This design was run with modified .lib files in place of the original ASAP7 PDK's. Gate delays, capacitances and power were changed (see the excerpt below), so these are not the results of the original ASAP7. The PDK's .lef, .gds and wire RC files are unchanged.

[src/rtl/lsu_ctrl_if.sv]
// -----------------------------------------------------------------------------
// lsu_ctrl_if : word-oriented memory bus between the load/store unit and memory.
//
//   mem_req    LSU -> MEM  access request, held until acknowledged
//   mem_we     LSU -> MEM  1 = write, 0 = read
//   mem_addr   LSU -> MEM  word-aligned byte address
//   mem_be     LSU -> MEM  byte-lane enables
//   mem_wdata  LSU -> MEM  write data already placed in its byte lanes
//   mem_rdata  MEM -> LSU  read word, valid with mem_ack
//   mem_ack    MEM -> LSU  completes the current request
//
// master modport is the LSU side, slave modport the memory side.
// -----------------------------------------------------------------------------
interface lsu_ctrl_if;
   logic        mem_req;
   logic        mem_we;
   logic [31:0] mem_addr;
   logic [3:0]  mem_be;
   logic [31:0] mem_wdata;
   logic [31:0] mem_rdata;
   logic        mem_ack;

   modport master (
      output mem_req, mem_we, mem_addr, mem_be, mem_wdata,
      input  mem_rdata, mem_ack
   );

   modport slave (
      input  mem_req, mem_we, mem_addr, mem_be, mem_wdata,
      output mem_rdata, mem_ack
   );
endinterface

[src/rtl/lsu_ctrl.sv]
// -----------------------------------------------------------------------------
// lsu_ctrl : load/store unit controller.
//
// Accepts one core request (start + access-type strobe), turns it into one or
// two word accesses on the memory bus, then returns the aligned and extended
// load result together with a one-cycle done pulse.
//
// Ports
//   clk, rst_n                  clock, asynchronous active-low reset
//   start                       one-cycle request pulse from the core
//   lb lh lw lbu lhu sb sh sw   access-type strobes, sampled with start
//   addr, wdata                 byte address, right-aligned store data
//   stall                       freeze PC/pipeline while the access runs
//   done                        one-cycle completion pulse
//   rdata                       load result, held until the next done
//   misalign_err                pulses with done on a rejected misaligned access
//   mem                         memory bus (lsu_ctrl_if.master)
//
// Build option
//   LSU_MISALIGN_SPLIT_EN  defined   : accesses crossing a word boundary are
//                                      split into two word accesses.
//                          undefined : misaligned half/word accesses skip memory
//                                      and finish with misalign_err.
// -----------------------------------------------------------------------------
module lsu_ctrl (
   input  logic        clk,
   input  logic        rst_n,
   input  logic        start,
   input  logic        lb,
   input  logic        lh,
   input  logic        lw,
   input  logic        lbu,
   input  logic        lhu,
   input  logic        sb,
   input  logic        sh,
   input  logic        sw,
   input  logic [31:0] addr,
   input  logic [31:0] wdata,
   output logic        stall,
   output logic        done,
   output logic [31:0] rdata,
   output logic        misalign_err,
   lsu_ctrl_if.master  mem
);

   typedef enum logic [1:0] {IDLE = 2'd0, ACC1 = 2'd1, ACC2 = 2'd2, RESP = 2'd3} state_t;

   localparam logic [1:0] SZ_B = 2'd0;
   localparam logic [1:0] SZ_H = 2'd1;
   localparam logic [1:0] SZ_W = 2'd2;

   state_t      state_q, state_d;
   logic [31:0] addr_q, addr_d;
   logic [31:0] wdata_q, wdata_d;
   logic [1:0]  size_q, size_d;
   logic        sext_q, sext_d;
   logic        we_q, we_d;
   logic        err_q, err_d;
   logic [31:0] lo_q, lo_d;
   logic [31:0] rdata_q, rdata_d;

   logic        req_valid_s;
   logic [1:0]  size_s;
   logic        sext_s;
   logic        we_s;
   logic        misalign_s;
   logic        split_s;
   logic [3:0]  base_be_s;
   logic [7:0]  be8_s;
   logic [63:0] wd64_s;

   // Shift the (possibly two-word) read data down to the access offset and extend.
   function automatic logic [31:0] load_extract(input logic [63:0] words,
                                                input logic [1:0]  off,
                                                input logic [1:0]  size,
                                                input logic        sext);
      logic [31:0] shv;
      shv = 32'(words >> {off, 3'b000});
      case (size)
         SZ_B:    load_extract = sext ? {{24{shv[7]}}, shv[7:0]}   : {24'h00_0000, shv[7:0]};
         SZ_H:    load_extract = sext ? {{16{shv[15]}}, shv[15:0]} : {16'h0000, shv[15:0]};
         SZ_W:    load_extract = shv;
         default: load_extract = 32'h0000_0000;
      endcase
   endfunction

   // Strobe decode with fixed priority lw > lh > lhu > lb > lbu > sw > sh > sb.
   always_comb begin
      req_valid_s = 1'b1;
      size_s      = SZ_W;
      sext_s      = 1'b0;
      we_s        = 1'b0;
      if (lw) begin
         size_s = SZ_W;
      end else if (lh) begin
         size_s = SZ_H;
         sext_s = 1'b1;
      end else if (lhu) begin
         size_s = SZ_H;
      end else if (lb) begin
         size_s = SZ_B;
         sext_s = 1'b1;
      end else if (lbu) begin
         size_s = SZ_B;
      end else if (sw) begin
         size_s = SZ_W;
         we_s   = 1'b1;
      end else if (sh) begin
         size_s = SZ_H;
         we_s   = 1'b1;
      end else if (sb) begin
         size_s = SZ_B;
         we_s   = 1'b1;
      end else begin
         req_valid_s = 1'b0;
      end
   end

   // Lane placement of the latched access across two consecutive words:
   // the upper nibble / upper word is what spills into the second access.
   always_comb begin
      case (size_q)
         SZ_B:    base_be_s = 4'b0001;
         SZ_H:    base_be_s = 4'b0011;
         SZ_W:    base_be_s = 4'b1111;
         default: base_be_s = 4'b0000;
      endcase
      be8_s  = {4'b0000, base_be_s} << addr_q[1:0];
      wd64_s = {32'h0000_0000, wdata_q} << {addr_q[1:0], 3'b000};
   end

`ifdef LSU_MISALIGN_SPLIT_EN
   assign misalign_s = 1'b0;
   assign split_s    = |be8_s[7:4];
`else
   // Halfword at offset 2 stays inside the word and is legal.
   assign misalign_s = ((size_s == SZ_H) && addr[0]) ||
                       ((size_s == SZ_W) && (addr[1:0] != 2'b00));
   assign split_s    = 1'b0;
`endif

   // Next-state and datapath update.
   always_comb begin
      state_d = state_q;
      addr_d  = addr_q;
      wdata_d = wdata_q;
      size_d  = size_q;
      sext_d  = sext_q;
      we_d    = we_q;
      err_d   = err_q;
      lo_d    = lo_q;
      rdata_d = rdata_q;
      case (state_q)
         IDLE: begin
            if (start && req_valid_s) begin
               addr_d  = addr;
               wdata_d = wdata;
               size_d  = size_s;
               sext_d  = sext_s;
               we_d    = we_s;
               if (misalign_s) begin
                  err_d   = 1'b1;
                  rdata_d = 32'h0000_0000;
                  state_d = RESP;
               end else begin
                  err_d   = 1'b0;
                  state_d = ACC1;
               end
            end else begin
               state_d = IDLE;
            end
         end
         ACC1: begin
            if (mem.mem_ack) begin
               if (split_s) begin
                  lo_d    = mem.mem_rdata;
                  state_d = ACC2;
               end else begin
                  rdata_d = we_q ? 32'h0000_0000
                                 : load_extract({32'h0000_0000, mem.mem_rdata}, addr_q[1:0], size_q, sext_q);
                  state_d = RESP;
               end
            end else begin
               state_d = ACC1;
            end
         end
         ACC2: begin
            if (mem.mem_ack) begin
               rdata_d = we_q ? 32'h0000_0000
                              : load_extract({mem.mem_rdata, lo_q}, addr_q[1:0], size_q, sext_q);
               state_d = RESP;
            end else begin
               state_d = ACC2;
            end
         end
         RESP:    state_d = IDLE;
         default: state_d = IDLE;
      endcase
   end

   // State and datapath registers.
   always_ff @(posedge clk or negedge rst_n) begin
      if (!rst_n) begin
         state_q <= IDLE;
         addr_q  <= 32'h0000_0000;
         wdata_q <= 32'h0000_0000;
         size_q  <= SZ_B;
         sext_q  <= 1'b0;
         we_q    <= 1'b0;
         err_q   <= 1'b0;
         lo_q    <= 32'h0000_0000;
         rdata_q <= 32'h0000_0000;
      end else begin
         state_q <= state_d;
         addr_q  <= addr_d;
         wdata_q <= wdata_d;
         size_q  <= size_d;
         sext_q  <= sext_d;
         we_q    <= we_d;
         err_q   <= err_d;
         lo_q    <= lo_d;
         rdata_q <= rdata_d;
      end
   end

   // Memory bus drive: decoded only from registers, so it is stable while waiting for ack.
   always_comb begin
      mem.mem_req   = 1'b0;
      mem.mem_we    = 1'b0;
      mem.mem_addr  = 32'h0000_0000;
      mem.mem_be    = 4'b0000;
      mem.mem_wdata = 32'h0000_0000;
      if (state_q == ACC1) begin
         mem.mem_req   = 1'b1;
         mem.mem_we    = we_q;
         mem.mem_addr  = {addr_q[31:2], 2'b00};
         mem.mem_be    = be8_s[3:0];
         mem.mem_wdata = wd64_s[31:0];
      end else if (state_q == ACC2) begin
         mem.mem_req   = 1'b1;
         mem.mem_we    = we_q;
         mem.mem_addr  = {addr_q[31:2], 2'b00} + 32'd4;
         mem.mem_be    = be8_s[7:4];
         mem.mem_wdata = wd64_s[63:32];
      end else begin
         mem.mem_req   = 1'b0;
      end
   end

   assign done         = (state_q == RESP);
   assign misalign_err = (state_q == RESP) && err_q;
   assign rdata        = rdata_q;
   // Stall must rise in the same cycle the request is accepted, hence the start term;
   // rst_n gating keeps it low while reset is asserted.
   assign stall        = rst_n && (((state_q == IDLE) && start && req_valid_s) ||
                                   (state_q == ACC1) || (state_q == ACC2));

endmodule

[src/flat_wrapper.sv]
// flat-port wrapper written by rule: the top's interface ports become plain ports
module lsu_ctrl_flat 
  (clk, rst_n, start, lb, lh, lw, lbu, lhu, sb, sh, sw, addr, wdata, stall, done, rdata, misalign_err, mem_mem_req, mem_mem_we, mem_mem_addr, mem_mem_be, mem_mem_wdata, mem_mem_rdata, mem_mem_ack);
  lsu_ctrl_if mem_i ();
  input  logic clk;
  input  logic rst_n;
  input  logic start;
  input  logic lb;
  input  logic lh;
  input  logic lw;
  input  logic lbu;
  input  logic lhu;
  input  logic sb;
  input  logic sh;
  input  logic sw;
  input  logic [31:0] addr;
  input  logic [31:0] wdata;
  output logic stall;
  output logic done;
  output logic [31:0] rdata;
  output logic misalign_err;
  output wire logic [$bits(mem_i.mem_req)-1:0] mem_mem_req;
  output wire logic [$bits(mem_i.mem_we)-1:0] mem_mem_we;
  output wire logic [$bits(mem_i.mem_addr)-1:0] mem_mem_addr;
  output wire logic [$bits(mem_i.mem_be)-1:0] mem_mem_be;
  output wire logic [$bits(mem_i.mem_wdata)-1:0] mem_mem_wdata;
  input wire logic [$bits(mem_i.mem_rdata)-1:0] mem_mem_rdata;
  input wire logic [$bits(mem_i.mem_ack)-1:0] mem_mem_ack;
  assign mem_mem_req = mem_i.mem_req;
  assign mem_mem_we = mem_i.mem_we;
  assign mem_mem_addr = mem_i.mem_addr;
  assign mem_mem_be = mem_i.mem_be;
  assign mem_mem_wdata = mem_i.mem_wdata;
  assign mem_i.mem_rdata = mem_mem_rdata;
  assign mem_i.mem_ack = mem_mem_ack;
  lsu_ctrl u_core (.clk(clk), .rst_n(rst_n), .start(start), .lb(lb), .lh(lh), .lw(lw), .lbu(lbu), .lhu(lhu), .sb(sb), .sh(sh), .sw(sw), .addr(addr), .wdata(wdata), .stall(stall), .done(done), .rdata(rdata), .misalign_err(misalign_err), .mem(mem_i));
endmodule
[config.mk]
export PLATFORM = asap7
export DESIGN_NAME = lsu_ctrl_flat
export DESIGN_NICKNAME = d
export VERILOG_FILES = /design/src/rtl/lsu_ctrl_if.sv /design/src/rtl/lsu_ctrl.sv /design/src/flat_wrapper.sv
export SDC_FILE = /design/constraint.sdc
export NUM_CORES = 1
export LEC_CHECK = 0
export BC_NLDM_LIB_FILES = /design/modified/asap7sc7p5t_AO_RVT_FF_nldm_211120.lib /design/modified/asap7sc7p5t_INVBUF_RVT_FF_nldm_220122.lib /design/modified/asap7sc7p5t_OA_RVT_FF_nldm_211120.lib /design/modified/asap7sc7p5t_SIMPLE_RVT_FF_nldm_211120.lib /design/modified/asap7sc7p5t_SEQ_RVT_FF_nldm_220123.lib
export BUFFER_PORTS_ARGS = -buffer_cell BUFx2_ASAP7_75t_R
export CORE_UTILIZATION = 50
export CORNER = BC
export CTS_BUF_LIST = BUFx16f_ASAP7_75t_R
export CTS_CLUSTER_SIZE = 10
export DETAILED_ROUTE_END_ITERATION = 10
export PLACE_DENSITY = 0.81
export SETUP_SLACK_MARGIN = 30.0
export SLEW_MARGIN = 20
export SYNTH_ARGS = -nofsm -noshare
export SYNTH_HDL_FRONTEND = slang
export SYNTH_SLANG_ARGS = --single-unit
[constraint.sdc]
# times in ps, capacitances in fF
create_clock -name clk -period 330 [get_ports clk]
set_input_delay 33 -clock clk [delete_from_list [all_inputs] [get_ports clk]]
set_output_delay 33 -clock clk [all_outputs]
set_load 1 [all_outputs]
[asap7_excerpts/config.mk]
# Excerpt of asap7/config.mk
# The design's config.mk overrides what is set with ?=.
export DONT_USE_CELLS          = *x1p*_ASAP7* *xp*_ASAP7*
export DONT_USE_CELLS          += SDF* ICG*
export PLACE_DENSITY ?= 0.60
export MIN_ROUTING_LAYER       ?= M2
export MIN_CLK_ROUTING_LAYER   ?= M4
export MAX_ROUTING_LAYER       ?= M7
[asap7_excerpts/tech.lef]
# Excerpt of asap7/lef/asap7_tech_1x_201209.lef
LAYER M2
  TYPE ROUTING ;
  DIRECTION HORIZONTAL ;
  WIDTH 0.018 ;
  PITCH 0.045 0.036 ;
END M2
LAYER M3
  TYPE ROUTING ;
  DIRECTION VERTICAL ;
  PITCH 0.036 ;
  WIDTH 0.018 ;
END M3
LAYER M4
  TYPE ROUTING ;
  DIRECTION HORIZONTAL ;
  PITCH 0.048 ;
  WIDTH 0.024 ;
END M4
LAYER M5
  TYPE ROUTING ;
  DIRECTION VERTICAL ;
  PITCH 0.048 ;
  WIDTH 0.024 ;
END M5
LAYER M6
  TYPE ROUTING ;
  DIRECTION HORIZONTAL ;
  PITCH 0.064 ;
  WIDTH 0.032 ;
END M6
LAYER M7
  TYPE ROUTING ;
  DIRECTION VERTICAL ;
  PITCH 0.064 ;
  WIDTH 0.032 ;
  TYPE ROUTING ;
  DIRECTION VERTICAL ;
END M7
# Excerpt of asap7/lef/asap7sc7p5t_28_R_1x_220121a.lef
SITE asap7sc7p5t
  CLASS CORE ;
  SIZE 0.054 BY 0.270 ;
END asap7sc7p5t
[asap7_excerpts/setRC.tcl]
# Excerpt of asap7/setRC.tcl
# Resistance in kohm and capacitance in fF, per um of wire. Final timing uses extracted values instead.
set_layer_rc -layer M2 -resistance 4.62311E-02 -capacitance 1.84542E-01
set_layer_rc -layer M3 -resistance 3.63251E-02 -capacitance 1.53955E-01
set_layer_rc -layer M4 -resistance 2.03083E-02 -capacitance 1.89434E-01
set_layer_rc -layer M5 -resistance 1.93005E-02 -capacitance 1.71593E-01
set_layer_rc -layer M6 -resistance 1.18619E-02 -capacitance 1.76146E-01
set_layer_rc -layer M7 -resistance 1.25311E-02 -capacitance 1.47030E-01
set_wire_rc -signal -resistance 3.23151E-02 -capacitance 1.73323E-01
set_wire_rc -clock -resistance 5.13971E-02 -capacitance 1.44549E-01
[asap7_excerpts/modified/cells.lib]
/* Modified .lib (not the original ASAP7 values) */
/* An excerpt, not the whole library; the values are the modified ones that the flow read. Cells:
   for some kinds of gate, the type with the most total area after synthesis of run 1. Some cells of
   the worst setup path after layout of run 1 are included. Delay tables are given for some arcs of
   that path, cut to the rows and columns near its slews and loads. Where several tables fit an
   arc's edges, the slowest sets its delay; tables that set no delay on this path are left out. The
   other tables are samples, cut to their first index points. Units and nominal conditions, the same
   in each file, are given once. Everything else is left out. */
/* /design/modified/asap7sc7p5t_AO_RVT_FF_nldm_211120.lib (modified) */
library (asap7sc7p5t_AO_RVT_FF_nldm_211120) {
  delay_model : table_lookup;
  capacitive_load_unit (1,ff);
  leakage_power_unit : "1pW";
  time_unit : "1ps";
  voltage_unit : "1V";
  nom_voltage : 0.77;
  lu_table_template (delay_template_7x7_x1) {
    variable_1 : input_net_transition;
    variable_2 : total_output_net_capacitance;
  }
  power_lut_template (power_template_7x7_x1) {
    variable_1 : input_transition_time;
    variable_2 : total_output_net_capacitance;
  }
  cell (AO21x1_ASAP7_75t_R) {
    area : 0.08748;
    leakage_power () {
      value : 39.3672;
    }
    pin (Y) {
      direction : output;
      function : "(A1 * A2) + (B)";
      internal_power () {
        related_pin : "B";
        when : "(!A1 * !A2)";
        rise_power (power_template_7x7_x1) {
          index_1 ("5, 10");
          index_2 ("0.72, 1.44, 2.88");
          values ( \
            "0.175634, 0.183896, 0.191062", \
            "0.167201, 0.174, 0.181416" \
          );
        }
      }
    }
    pin (A1) {
      direction : input;
      capacitance : 0.669609;
    }
    pin (A2) {
      direction : input;
      capacitance : 0.684907;
    }
    pin (B) {
      direction : input;
      capacitance : 0.68522;
    }
  }
  cell (AOI21x1_ASAP7_75t_R) {
    area : 0.11664;
    pin (Y) {
      direction : output;
      function : "(!A1 * !B) + (!A2 * !B)";
      timing () {
        related_pin : "B";
        timing_sense : negative_unate;
        timing_type : combinational;
        when : "(A1 * !A2)";
        cell_fall (delay_template_7x7_x1) {
          index_1 ("20, 40");
          index_2 ("0.72, 1.44");
          values ( \
            "12.8379, 16.1608", \
            "16.2774, 20.6573" \
          );
        }
      }
    }
    pin (A1) {
      direction : input;
      capacitance : 1.33897;
    }
    pin (A2) {
      direction : input;
      capacitance : 1.17695;
    }
    pin (B) {
      direction : input;
      capacitance : 1.34095;
    }
  }
}
/* /design/modified/asap7sc7p5t_INVBUF_RVT_FF_nldm_220122.lib (modified) */
library (asap7sc7p5t_INVBUF_RVT_FF_nldm_211120) {
  lu_table_template (delay_template_7x7_x1) {
    variable_1 : input_net_transition;
    variable_2 : total_output_net_capacitance;
  }
  cell (BUFx2_ASAP7_75t_R) {
    area : 0.0729;
    leakage_power () {
      value : 69.5829;
    }
    pin (Y) {
      direction : output;
      function : "A";
      timing () {
        related_pin : "A";
        timing_sense : positive_unate;
        timing_type : combinational;
        cell_fall (delay_template_7x7_x1) {
          index_1 ("20, 40, 80");
          index_2 ("1.44, 2.88");
          values ( \
            "17.7954, 19.9718", \
            "22.4548, 24.758", \
            "28.9434, 31.4265" \
          );
        }
      }
    }
    pin (A) {
      direction : input;
      capacitance : 0.744384;
    }
  }
  cell (INVx1_ASAP7_75t_R) {
    area : 0.04374;
    leakage_power () {
      value : 20.8744;
    }
    pin (Y) {
      direction : output;
      function : "!A";
      timing () {
        related_pin : "A";
        timing_sense : negative_unate;
        timing_type : combinational;
        cell_rise (delay_template_7x7_x1) {
          index_1 ("5, 10");
          index_2 ("0.72, 1.44, 2.88");
          values ( \
            "5.81731, 8.02926, 12.3606", \
            "7.47277, 9.91282, 14.2247" \
          );
        }
      }
    }
    pin (A) {
      direction : input;
      capacitance : 0.96404;
    }
  }
}
/* /design/modified/asap7sc7p5t_OA_RVT_FF_nldm_211120.lib (modified) */
library (asap7sc7p5t_OA_RVT_FF_nldm_211120) {
  lu_table_template (delay_template_7x7_x1) {
    variable_1 : input_net_transition;
    variable_2 : total_output_net_capacitance;
  }
  cell (OA21x2_ASAP7_75t_R) {
    area : 0.10206;
    leakage_power () {
      value : 55.6447;
    }
    pin (Y) {
      direction : output;
      function : "(A1 * B) + (A2 * B)";
    }
    pin (A1) {
      direction : input;
      capacitance : 0.797681;
    }
    pin (A2) {
      direction : input;
      capacitance : 0.836552;
    }
    pin (B) {
      direction : input;
      capacitance : 0.820854;
    }
  }
  cell (OAI21x1_ASAP7_75t_R) {
    area : 0.11664;
    pin (Y) {
      direction : output;
      function : "(!A1 * !A2) + (!B)";
      timing () {
        related_pin : "A2";
        timing_sense : negative_unate;
        timing_type : combinational;
        cell_rise (delay_template_7x7_x1) {
          index_1 ("5, 10, 20");
          index_2 ("1.44, 2.88, 5.76");
          values ( \
            "12.5405, 17.4162, 27.0942", \
            "14.126, 19.0233, 28.7153", \
            "16.8931, 22.1876, 31.9272" \
          );
        }
      }
    }
    pin (A1) {
      direction : input;
      capacitance : 1.59858;
    }
    pin (A2) {
      direction : input;
      capacitance : 1.39181;
    }
    pin (B) {
      direction : input;
      capacitance : 1.77877;
    }
  }
}
/* /design/modified/asap7sc7p5t_SIMPLE_RVT_FF_nldm_211120.lib (modified) */
library (asap7sc7p5t_SIMPLE_RVT_FF_nldm_250407) {
  lu_table_template (delay_template_7x7) {
    variable_1 : input_net_transition;
    variable_2 : total_output_net_capacitance;
  }
  power_lut_template (power_template_7x7) {
    variable_1 : input_transition_time;
    variable_2 : total_output_net_capacitance;
  }
  cell (AND2x2_ASAP7_75t_R) {
    area : 0.08748;
    cell_leakage_power : 43.867;
    leakage_power () {
      value : 43.867;
    }
    pin (Y) {
      direction : output;
      function : "(A * B)";
      timing () {
        related_pin : "A";
        timing_sense : positive_unate;
        timing_type : combinational;
        cell_rise (delay_template_7x7) {
          index_1 ("5, 10, 20");
          index_2 ("1.44, 2.88");
          values ( \
            "16.8588, 19.7455", \
            "17.984, 20.868", \
            "19.9923, 22.8916" \
          );
        }
      }
      internal_power () {
        related_pin : "B";
        rise_power (power_template_7x7) {
          index_1 ("5, 10");
          index_2 ("1.44, 2.88");
          values ( \
            "0.652546, 0.674337", \
            "0.642678, 0.661726" \
          );
        }
      }
    }
    pin (A) {
      direction : input;
      capacitance : 0.820014;
    }
    pin (B) {
      direction : input;
      capacitance : 0.836666;
    }
  }
  cell (NAND2x1_ASAP7_75t_R) {
    area : 0.08748;
    cell_leakage_power : 40.8928;
    leakage_power () {
      value : 40.8928;
    }
    pin (Y) {
      direction : output;
      function : "(!A) + (!B)";
      timing () {
        related_pin : "A";
        timing_sense : negative_unate;
        timing_type : combinational;
        cell_rise (delay_template_7x7) {
          index_1 ("5, 10");
          index_2 ("0.72, 1.44, 2.88");
          values ( \
            "9.07328, 11.4159, 15.9697", \
            "10.991, 13.3476, 17.9324" \
          );
        }
      }
    }
    pin (A) {
      direction : input;
      capacitance : 1.07898;
    }
    pin (B) {
      direction : input;
      capacitance : 1.08055;
    }
  }
  cell (NOR2x1_ASAP7_75t_R) {
    area : 0.08748;
    cell_leakage_power : 27.065;
    leakage_power () {
      value : 27.065;
    }
    pin (Y) {
      direction : output;
      function : "(!A * !B)";
      timing () {
        related_pin : "A";
        timing_sense : negative_unate;
        timing_type : combinational;
        cell_rise (delay_template_7x7) {
          index_1 ("5, 10, 20");
          index_2 ("0.72, 1.44");
          values ( \
            "8.44325, 10.794", \
            "9.95984, 12.3856", \
            "11.9137, 14.8059" \
          );
        }
      }
    }
    pin (A) {
      direction : input;
      capacitance : 1.3618;
    }
    pin (B) {
      direction : input;
      capacitance : 1.38024;
    }
  }
  cell (OR2x2_ASAP7_75t_R) {
    area : 0.08748;
    pin (Y) {
      direction : output;
      function : "(A) + (B)";
      timing () {
        related_pin : "B";
        timing_sense : positive_unate;
        timing_type : combinational;
        cell_fall (delay_template_7x7) {
          index_1 ("10, 20");
          index_2 ("2.88, 5.76");
          values ( \
            "18.1506, 21.8402", \
            "20.8645, 24.5626" \
          );
        }
      }
    }
    pin (A) {
      direction : input;
      capacitance : 0.556895;
    }
    pin (B) {
      direction : input;
      capacitance : 0.554881;
    }
  }
  cell (OR3x1_ASAP7_75t_R) {
    area : 0.08748;
    cell_leakage_power : 34.9472;
    leakage_power () {
      value : 34.9472;
    }
    pin (Y) {
      direction : output;
      function : "(A) + (B) + (C)";
    }
    pin (A) {
      direction : input;
      capacitance : 0.634084;
    }
    pin (B) {
      direction : input;
      capacitance : 0.594791;
    }
    pin (C) {
      direction : input;
      capacitance : 0.62688;
    }
  }
  cell (TIEHIx1_ASAP7_75t_R) {
    area : 0.04374;
    cell_leakage_power : 0.717822;
    leakage_power () {
      value : 0.717822;
    }
    pin (H) {
      direction : output;
      function : "1";
    }
  }
  cell (XOR2x2_ASAP7_75t_R) {
    area : 0.16038;
    cell_leakage_power : 100.941;
    leakage_power () {
      value : 100.941;
    }
    pin (Y) {
      direction : output;
      function : "(A * !B) + (!A * B)";
      timing () {
        related_pin : "A";
        timing_sense : non_unate;
        timing_type : combinational;
        cell_rise (delay_template_7x7) {
          index_1 ("5, 10, 20");
          index_2 ("1.44, 2.88, 5.76");
          values ( \
            "21.5932, 24.0099, 28.1238", \
            "22.9649, 25.3854, 29.4984", \
            "25.3503, 27.7729, 31.8885" \
          );
        }
      }
    }
    pin (A) {
      direction : input;
      capacitance : 0.975909;
    }
    pin (B) {
      direction : input;
      capacitance : 1.06011;
    }
  }
}
/* /design/modified/asap7sc7p5t_SEQ_RVT_FF_nldm_220123.lib (modified) */
library (asap7sc7p5t_SEQ_RVT_FF_nldm_220123) {
  lu_table_template (delay_template_7x7) {
    variable_1 : input_net_transition;
    variable_2 : total_output_net_capacitance;
  }
  power_lut_template (passive_power_template_7x1) {
    variable_1 : input_transition_time;
  }
  cell (DFFASRHQNx1_ASAP7_75t_R) {
    area : 0.37908;
    leakage_power () {
      value : 141.097;
    }
    pin (QN) {
      direction : output;
      function : "IQN";
      timing () {
        related_pin : "CLK";
        timing_sense : non_unate;
        timing_type : rising_edge;
        cell_fall (delay_template_7x7) {
          index_1 ("5, 10, 20");
          index_2 ("1.44, 2.88");
          values ( \
            "61.8743, 71.5376", \
            "64.2262, 73.8906", \
            "68.5041, 78.1816" \
          );
        }
      }
    }
    pin (CLK) {
      direction : input;
      capacitance : 0.503152;
      internal_power () {
        when : "(!D * !RESETN * !SETN * !QN)";
        rise_power (passive_power_template_7x1) {
          index_1 ("5, 10");
          values ( \
            "0.451575, 0.445041" \
          );
        }
      }
    }
    pin (D) {
      direction : input;
      capacitance : 0.623429;
    }
    pin (RESETN) {
      direction : input;
      capacitance : 0.802909;
    }
    pin (SETN) {
      direction : input;
      capacitance : 1.16446;
    }
    ff (IQN,IQNN) {
      clear : "!SETN";
      clocked_on : "CLK";
      next_state : "!D";
      preset : "!RESETN";
    }
  }
}
(results with the modified .lib)
# == Use of the excerpt's cells after synthesis of run 1 ==
# synth_cell_usage
lib_cell,count,area_um2
DFFASRHQNx1,103,39.045
AO21x1,142,12.422
AND2x2,88,7.698
OA21x2,56,5.715
NOR2x1,46,4.024
BUFx2,54,3.937
NAND2x1,44,3.849
OR3x1,40,3.499
INVx1,63,2.756
XOR2x2,13,2.085
OAI21x1,13,1.516
AOI21x1,5,0.583
OR2x2,6,0.525
TIEHIx1,1,0.044
types not in the excerpt (25),164,18.852
all cells,838,106.551

# == Slew, load and delay along the final worst setup path of run 1 ==
# With extracted wires. A load is pins plus wire; the timer also models wire resistance, so a delay can differ from the table's value at that load.
# layout_path_start
kind,register to output
launch_clk_at_ps,40.0
# layout_path_arcs
lib_cell,pins,edges,input_wire_delay_ps,input_transition_ps,fanout,output_load_fF,arc_delay_ps,out_arrival_ps
DFFASRHQNx1,CLK to QN,rise to fall,0.0,10.8,2,2.23,69.8,109.8
BUFx3,A to Y,fall to fall,0.2,36.5,2,1.79,20.6,130.6
OR5x1,D to Y,fall to fall,0.1,7.4,3,2.76,35.2,165.9
OR4x1,A to Y,fall to fall,0.3,20.3,2,2.12,27.4,193.7
OR4x1,B to Y,fall to fall,0.3,15.9,3,2.80,29.8,223.8
OR2x2,B to Y,fall to fall,0.3,19.4,4,5.18,23.4,247.5
OAI21x1,A2 to Y,fall to rise,0.4,17.0,1,1.50,16.2,264.1
AOI21x1,B to Y,rise to fall,0.2,35.3,1,1.12,17.8,282.1
BUFx2,A to Y,fall to fall,0.1,33.5,1,1.22,20.6,302.8
# layout_path_end
arrival_time_ps,302.9
t_required_ps,297.0
setup_slack_ps,-5.9

(results with the modified .lib)
==> impl_metrics.py, run 1 <==
metrics = {
    "logic_synthesis": {
        "async_flop_share": 1.00,
        "synth_area_leaders": "DFFASRHQNx1, AO21x1, AND2x2",
        "ys.warnings.count": 1,
        "netlist.area_leader.share": 0.366,
        "synth.avg_cell_area_sq_um": 0.127,
        "netlist-cell-type-count": 39,
        "synth-seq-area-share": 0.366,
        "synthCells": 838,
        "ys_ff_latch": 103,
        "yosys.area_share.adder": 0,
        "synth_comb_area_leader": "compound AO/OA/AOI/OAI gates",
        "synth_compound_area_frac": 0.287,
        "yosys.area_share.simple": 0.252,
        "synth_ff_type": "DFFASRHQNx1",
        "synth.cell_area_sq_um": 107,
        "synth_area_leader_cell": "DFFASRHQNx1",
        "synth-xor-area-share": 0.0196,
    },
    "layout": {
        "diodes": 0,
        "layout-drive-gt1-share": 0.471,
        "area_delta_synth_final_pct": 38.6,
        "num-nets-final": 1344,
    },
    "grt": {
        "grt_pass1_wl_um": 4610,
        "grt_use_total": 0.129,
        "top_usage_layer": "M2",
        "grt_max_degree": 104,
        "grt_pass1_vias": 8814,
        "grt_overflow": 0,
        "grt_util_m3": 0.263,
        "use_m4": 0.0378,
        "m2_usage": 0.293,
    },
    "routing": {
        "ant_nets": 0,
        "vias_per_cell": 7.58,
        "routedWlPerCell_um": 2.35,
        "vias": 10209,
        "drc_errors": 0,
        "wl_um": 3170,
        "firstDrtPassIters": 4,
        "drt_iter0_markers": 341,
    },
    "worst_setup_path": {
        "cp-end-kind": "output pin",
        "cp.required_ps": 297,
        "path_class": "reg -> out",
        "worstSetupStartpointType": "flop",
        "cp.arrival_ps": 303,
        "worstPathMaxFanout": 4,
    },
    "power": {
        "comb_power_share": 0.665,
        "clkPwrFrac": 0.093,
        "p_total_mw": 5.43,
        "p_int_mw": 3.43,
        "p_per_area_nw_per_um2": 36700,
        "p_leak_nw": 58.4,
        "switching_share": 0.369,
        "max-vdd-ir-drop_v": 0.0115,
        "p_sw_mw": 2.00,
        "seqPwrFrac": 0.242,
    },
    "clock_tree": {
        "cts.path.max_buffers": 2,
        "clock_sinks": 103,
        "ctsRootBufferMaster": "BUFx16f",
        "cts_buffers": 9,
        "htree_levels": 3,
        "ctsHoldBuffers": 0,
        "clock_latency_ps": 41,
        "cts_tree": "done",
        "clkTransAtPathRegs_ps": 11,
    },
    "sta": {
        "fin_crit_ps": 336,
        "slew_violations": 0,
        "finalHoldViolCount": 2,
        "layout_setup_ws_ps": -5.87,
        "setup_viol": 2,
        "worstMarginPinSlew_ps": 269,
        "finalClockSkew_ps": 3.62,
        "hold-worst-slack_ps": -1.98,
        "tns_ps": -10.5,
        "min_period_over_period": 1.02,
        "relSlewSlack": 0.159,
        "rsz0062_at_grt": "true",
        "fmax_ghz": 2.98,
    },
    "worst_hold_path": {
        "hold_class": "in -> async",
    },
    "floorplanning": {
        "io-pin-count": 213,
        "die_area_sq_um": 275,
        "dieWidth_um": 16.6,
        "rows": 53,
        "start_util": 0.513,
        "die_h_um": 16.6,
        "core_area_sq_um": 208,
    },
    "placed_design": {
        "place.gp.congestion": 0.620,
        "dpl.hpwl_um": 2120,
        "io_buffers": 210,
    },
    "status": {
        "status": "finished with violations",
        "violations": "hold timing, setup timing",
    },
    "flow_run": {
        "maxCapViolCount": 0,
    },
}
-- routing by layer --
layer | wire length (um) | part of all wire | vias up
M7 | 0 | 0 | -
M5 | 114 | 0.036 | 0
M4 | 501 | 0.16 | 146
M2 | 975 | 0.31 | 5383
M6 | 0 | 0 | 0
M3 | 1570 | 0.50 | 1028
M1 | - | - | 3652
-- per-stage QoR --
stage	cells	hold WS, ps	cell area (sq um)	setup slack [ps]	util
final	1347	-1.98	148	-5.87	0.711
after global routing	1347	0.189	148	-12.6	0.711
after CTS	1307	1.47	142	-6.43	0.684
after detailed placement	1245	49.8	130	9.95	0.623
after global placement	1245	49.8	130	13.6	0.623
after floorplan	941	7.14	111	30.0	-
-- cell type report --
cell class,count,area [sq um]
Fill cell,1070,60.2
Tap cell,106,3.09
Clock inverter,7,0.539
Sequential cell,103,39.0
Clock buffer,9,2.89
Tie cell,105,4.59
Multi-Input combinational cell,605,62.0
Timing Repair Buffer,346,32.5
Inverter,66,3.09
-- what timing repair did --
action                                  4_1_cts  5_1_grt
resized for setup                           135       57
cloned                                        8        5
setup buffers                                38       35
endpoints found under the setup margin       88      101
pin swaps                                    88       73
-- path summary, 6_finish.rpt --
path,from,to,slack [ps],cells past startpoint
setup / recovery,u_core.addr_q[6],mem_mem_addr[28],-6,8
max in group asynchronous,rst_n,u_core.wdata_q[1],243,2
hold reg to reg,u_core.err_q,u_core.err_q,66,1
setup reg to reg,u_core.addr_q[1],u_core.rdata[30],13,10
min in group clk,wdata[12],u_core.wdata_q[12],0.7,2
hold / removal,rst_n,u_core.rdata[8],-2,2
-- power by group through the flow --
stage,sequential (mW),clock [mW],combinational (mW)
after floorplan,1.34,0,2.31
after global placement,1.31,0,2.96
after detailed placement,1.32,0,2.98
after CTS,1.31,0.502,3.37
after global routing,1.33,0.517,3.71
final,1.32,0.503,3.61
-- state kept, by name, indices dropped and copies added, names as in the netlist --
signal / count
u_core.rdata: 32
u_core.wdata_q: 32
u_core.state_q: 2
u_core.addr_q: 32
u_core.we_q: 1
u_core.sext_q: 1
u_core.size_q: 2
u_core.err_q: 1
-- critical path, cell delays in order (launching register included) --
cell	delay, ps
DFFASRHQNx1	70
BUFx3	21
OR5x1	35
OR4x1	27
OR4x1	30
OR2x2	23
OAI21x1	16
AOI21x1	18
BUFx2	21
-- Yosys cell counts (all sizes together) (10+ instances only) --
cell type / number
AO22: 10
DFFASRHQN: 103
NAND2: 44
AO21: 146
AO32: 38
OR4: 22
INV: 66
NOR2: 47
XOR2: 13
OAI21: 13
OA21: 56
OR3: 40
AND3: 42
BUF: 62
AND2: 88
-- placed cells by master (no fill, tap or decap), types with 37 or more instances in the layout --
master       count
BUFx2          166
AO21x1         142
BUFx3          124
DFFASRHQNx1    103
TIEHIx1        103
AND2x2          76
INVx1           61
OA21x2          56
NOR2x1          45
OR3x1           39
AND3x1          37
AO32x1          37
-- logic make-up after synthesis --
group | count (synthesis)
AOI/OAI and AO/OA | 294
buffers and inverters | 128
and+or+nand+nor | 298
xor gates and xnor gates | 13
DFF | 103
other | 2
Power figures use the tool's default switching activity.
==> inputs of run 2 (changes only) <==
--- a/config.mk
+++ b/config.mk
@@ -6,14 +6,13 @@
 export NUM_CORES = 1
 export LEC_CHECK = 0
 export BC_NLDM_LIB_FILES = /design/modified/asap7sc7p5t_AO_RVT_FF_nldm_211120.lib /design/modified/asap7sc7p5t_INVBUF_RVT_FF_nldm_220122.lib /design/modified/asap7sc7p5t_OA_RVT_FF_nldm_211120.lib /design/modified/asap7sc7p5t_SIMPLE_RVT_FF_nldm_211120.lib /design/modified/asap7sc7p5t_SEQ_RVT_FF_nldm_220123.lib
-export BUFFER_PORTS_ARGS = -buffer_cell BUFx2_ASAP7_75t_R
 export CORE_UTILIZATION = 50
 export CORNER = BC
 export CTS_BUF_LIST = BUFx16f_ASAP7_75t_R
 export CTS_CLUSTER_SIZE = 10
 export DETAILED_ROUTE_END_ITERATION = 10
-export PLACE_DENSITY = 0.81
-export SETUP_SLACK_MARGIN = 30.0
+export DONT_BUFFER_PORTS = 1
+export PLACE_DENSITY = 0.72
 export SLEW_MARGIN = 20
 export SYNTH_ARGS = -nofsm -noshare
 export SYNTH_HDL_FRONTEND = slang
(results with the modified .lib)
==> run 2 against run 1 <==
Against the previous run: non-clock buffer count is 224 lower; cell area is 16% lower; fmax grew 3.4%; critical path type unchanged; largest cell class unchanged; clock power decreased by 2%; hold slack improved by 5.0 ps; core utilization is 12 points lower; combinational power fell by 24%; global-route usage decreased by 0.76 points; sequential power about the same; the flow now finishes without violations; critical path depth decreased by 3.
==> impl_metrics.py, run 2 (synthesized netlist as in run 1, its figures left out) <==
metrics = {
    "sta": {
        "hold-worst-slack_ps": 3.03,
        "layout_setup_ws_ps": 5.15,
        "fin_crit_ps": 325,
        "setup_viol": 0,
        "worstMarginPinSlew_ps": 174,
        "rsz0062_at_grt": "true",
        "finalHoldViolCount": 0,
        "min_period_over_period": 0.984,
        "fmax_ghz": 3.08,
        "relSlewSlack": 0.455,
        "finalClockSkew_ps": 3.20,
        "slew_violations": 0,
    },
    "routing": {
        "wl_m3_um": 1360,
        "wl_um": 2840,
        "firstDrtPassIters": 4,
        "vias_per_cell": 7.94,
        "drt_iter0_markers": 302,
        "drc_errors": 0,
        "drt-m2-wl_um": 934,
        "vias": 8920,
        "ant_nets": 0,
        "routedWlPerCell_um": 2.53,
        "wl_m4_um": 393,
    },
    "layout": {
        "diodes": 0,
        "fillers": 1180,
        "final_core_util": 0.595,
        "final_common_cell": "AO21x1",
        "num-nets-final": 1120,
        "fin_area_sq_um": 124,
        "layout-drive-gt1-share": 0.326,
        "multi_input_area_sq_um": 59.8,
        "stdcell_count": 1123,
        "layout_common_cells": "AO21x1, DFFASRHQNx1, TIEHIx1",
        "regArea_sq_um": 39.0,
        "area_delta_synth_final_pct": 16.1,
    },
    "clock_tree": {
        "clkTransAtPathRegs_ps": 10,
        "htree_levels": 3,
        "clock_sinks": 103,
        "clock_latency_ps": 40,
        "ctsRootBufferMaster": "BUFx16f",
        "cts_tree": "done",
        "cts_buffers": 9,
        "cts.path.max_buffers": 2,
    },
    "grt": {
        "grt_use_total": 0.121,
        "grt_pass1_vias": 7838,
        "grt_max_degree": 101,
        "grt_overflow": 0,
        "grt_pass1_wl_um": 4280,
    },
    "power": {
        "p_int_mw": 2.81,
        "seqPwrFrac": 0.288,
        "switching_share": 0.381,
        "p_per_area_nw_per_um2": 36600,
        "p_sw_mw": 1.73,
        "p_leak_nw": 40.6,
        "clkPwrFrac": 0.109,
        "max-vdd-ir-drop_v": 0.0100,
        "comb_power_share": 0.603,
    },
    "flow_run": {
        "maxCapViolCount": 0,
    },
    "floorplanning": {
        "dieWidth_um": 16.6,
        "die_area_sq_um": 275,
        "io-pin-count": 213,
        "start_util": 0.513,
        "rows": 53,
        "die_h_um": 16.6,
        "core_area_sq_um": 208,
    },
    "worst_setup_path": {
        "worstPathMaxFanout": 18,
        "path_class": "reg -> out",
        "cp.arrival_ps": 292,
        "cp.required_ps": 297,
        "cp-end-kind": "output pin",
        "worstSetupStartpointType": "flop",
        "cp_cell_sequence": "BUFx5, BUFx3, AND2x2, OA211x2, AO21x1",
        "r2r-start": "u_core.addr_q[0]",
        "startpoint": "u_core.state_q[0]",
        "cp_slowest_cell": "DFFASRHQNx1",
        "max_stage_delay_ps": 73,
    },
    "worst_hold_path": {
        "hp-start": "lbu",
        "hold_class": "in -> reg",
    },
    "placed_design": {
        "dpl.hpwl_um": 2030,
        "io_buffers": 0,
        "place.gp.congestion": 0.609,
        "dp_slack_ps": 7.42,
        "dpl_cell_area_sq_um": 113,
        "dp.cells": 1029,
    },
    "status": {
        "status": "complete, no violations",
    },
}
## run 2: cell types whose count changed in the layout (fill, tap and decap cells not counted), moves of 15 or more
cell     before  now
BUFx6f       30    2
BUFx2       166   54
NAND2x2      17    2
BUFx3       124   58
NAND2x1      27   42
## run 2: through the flow
step / total power, mW / setup TNS [ps]
floorplan: 3.64 / 0
global placement: 3.89 / 0
detailed placement: 3.91 / 0
CTS: 4.46 / 0
global route: 4.65 / -3.03
finish: 4.53 / 0
## run 2: cell type report
class / instances / share of cell area
Tap cell: 106 / 0.0250
Tie cell: 105 / 0.0371
Clock buffer: 9 / 0.0233
Sequential cell: 103 / 0.316
Timing Repair Buffer: 122 / 0.0857
Clock inverter: 7 / 0.00389
Inverter: 66 / 0.0259
Multi-Input combinational cell: 605 / 0.483
## run 2: worst paths after layout
kind	end	slack (ps)	cells after the start
worst max register to register	u_core.rdata[12]	13	8
worst max-delay path	mem_mem_addr[12]	5	5
min in group asynchronous	u_core.wdata_q[13]	8	3
max in group asynchronous	u_core.rdata[31]	263	3
worst min register to register	u_core.err_q	63	1
worst min-delay path	u_core.we_q	3	2
## run 2: power by group through the flow
stage	sequential (mW)	combinational [mW]	clock (mW)
after floorplan	1.34	2.30	0
after global placement	1.32	2.57	0
after detailed placement	1.32	2.58	0
after CTS	1.31	2.65	0.494
after global routing	1.32	2.82	0.509
final	1.31	2.73	0.493
## run 2: what timing repair did
action                                  4_1_cts  5_1_grt
cloned                                        0        1
hold buffers                                 55        0
endpoints found under the setup margin       22       17
setup buffers                                 7       15
pin swaps                                     1        5
endpoints found under the hold margin       153        0
## run 2: worst max-delay path: cells and delay by family, from the launching register on
family          cells  cell delay [ps]
compound gates      2               87
buf+inv             2               47
flops               1               73
simple gates        1               40
## run 2: metal layers
layer | vias up | GRT usage
M1 | 3204 | -
M2 | 4830 | 0.263
M3 | 744 | 0.238
M4 | 140 | 0.0512
M5 | 2 | 0.0438
M6 | 0 | 0
M7 | - | 0
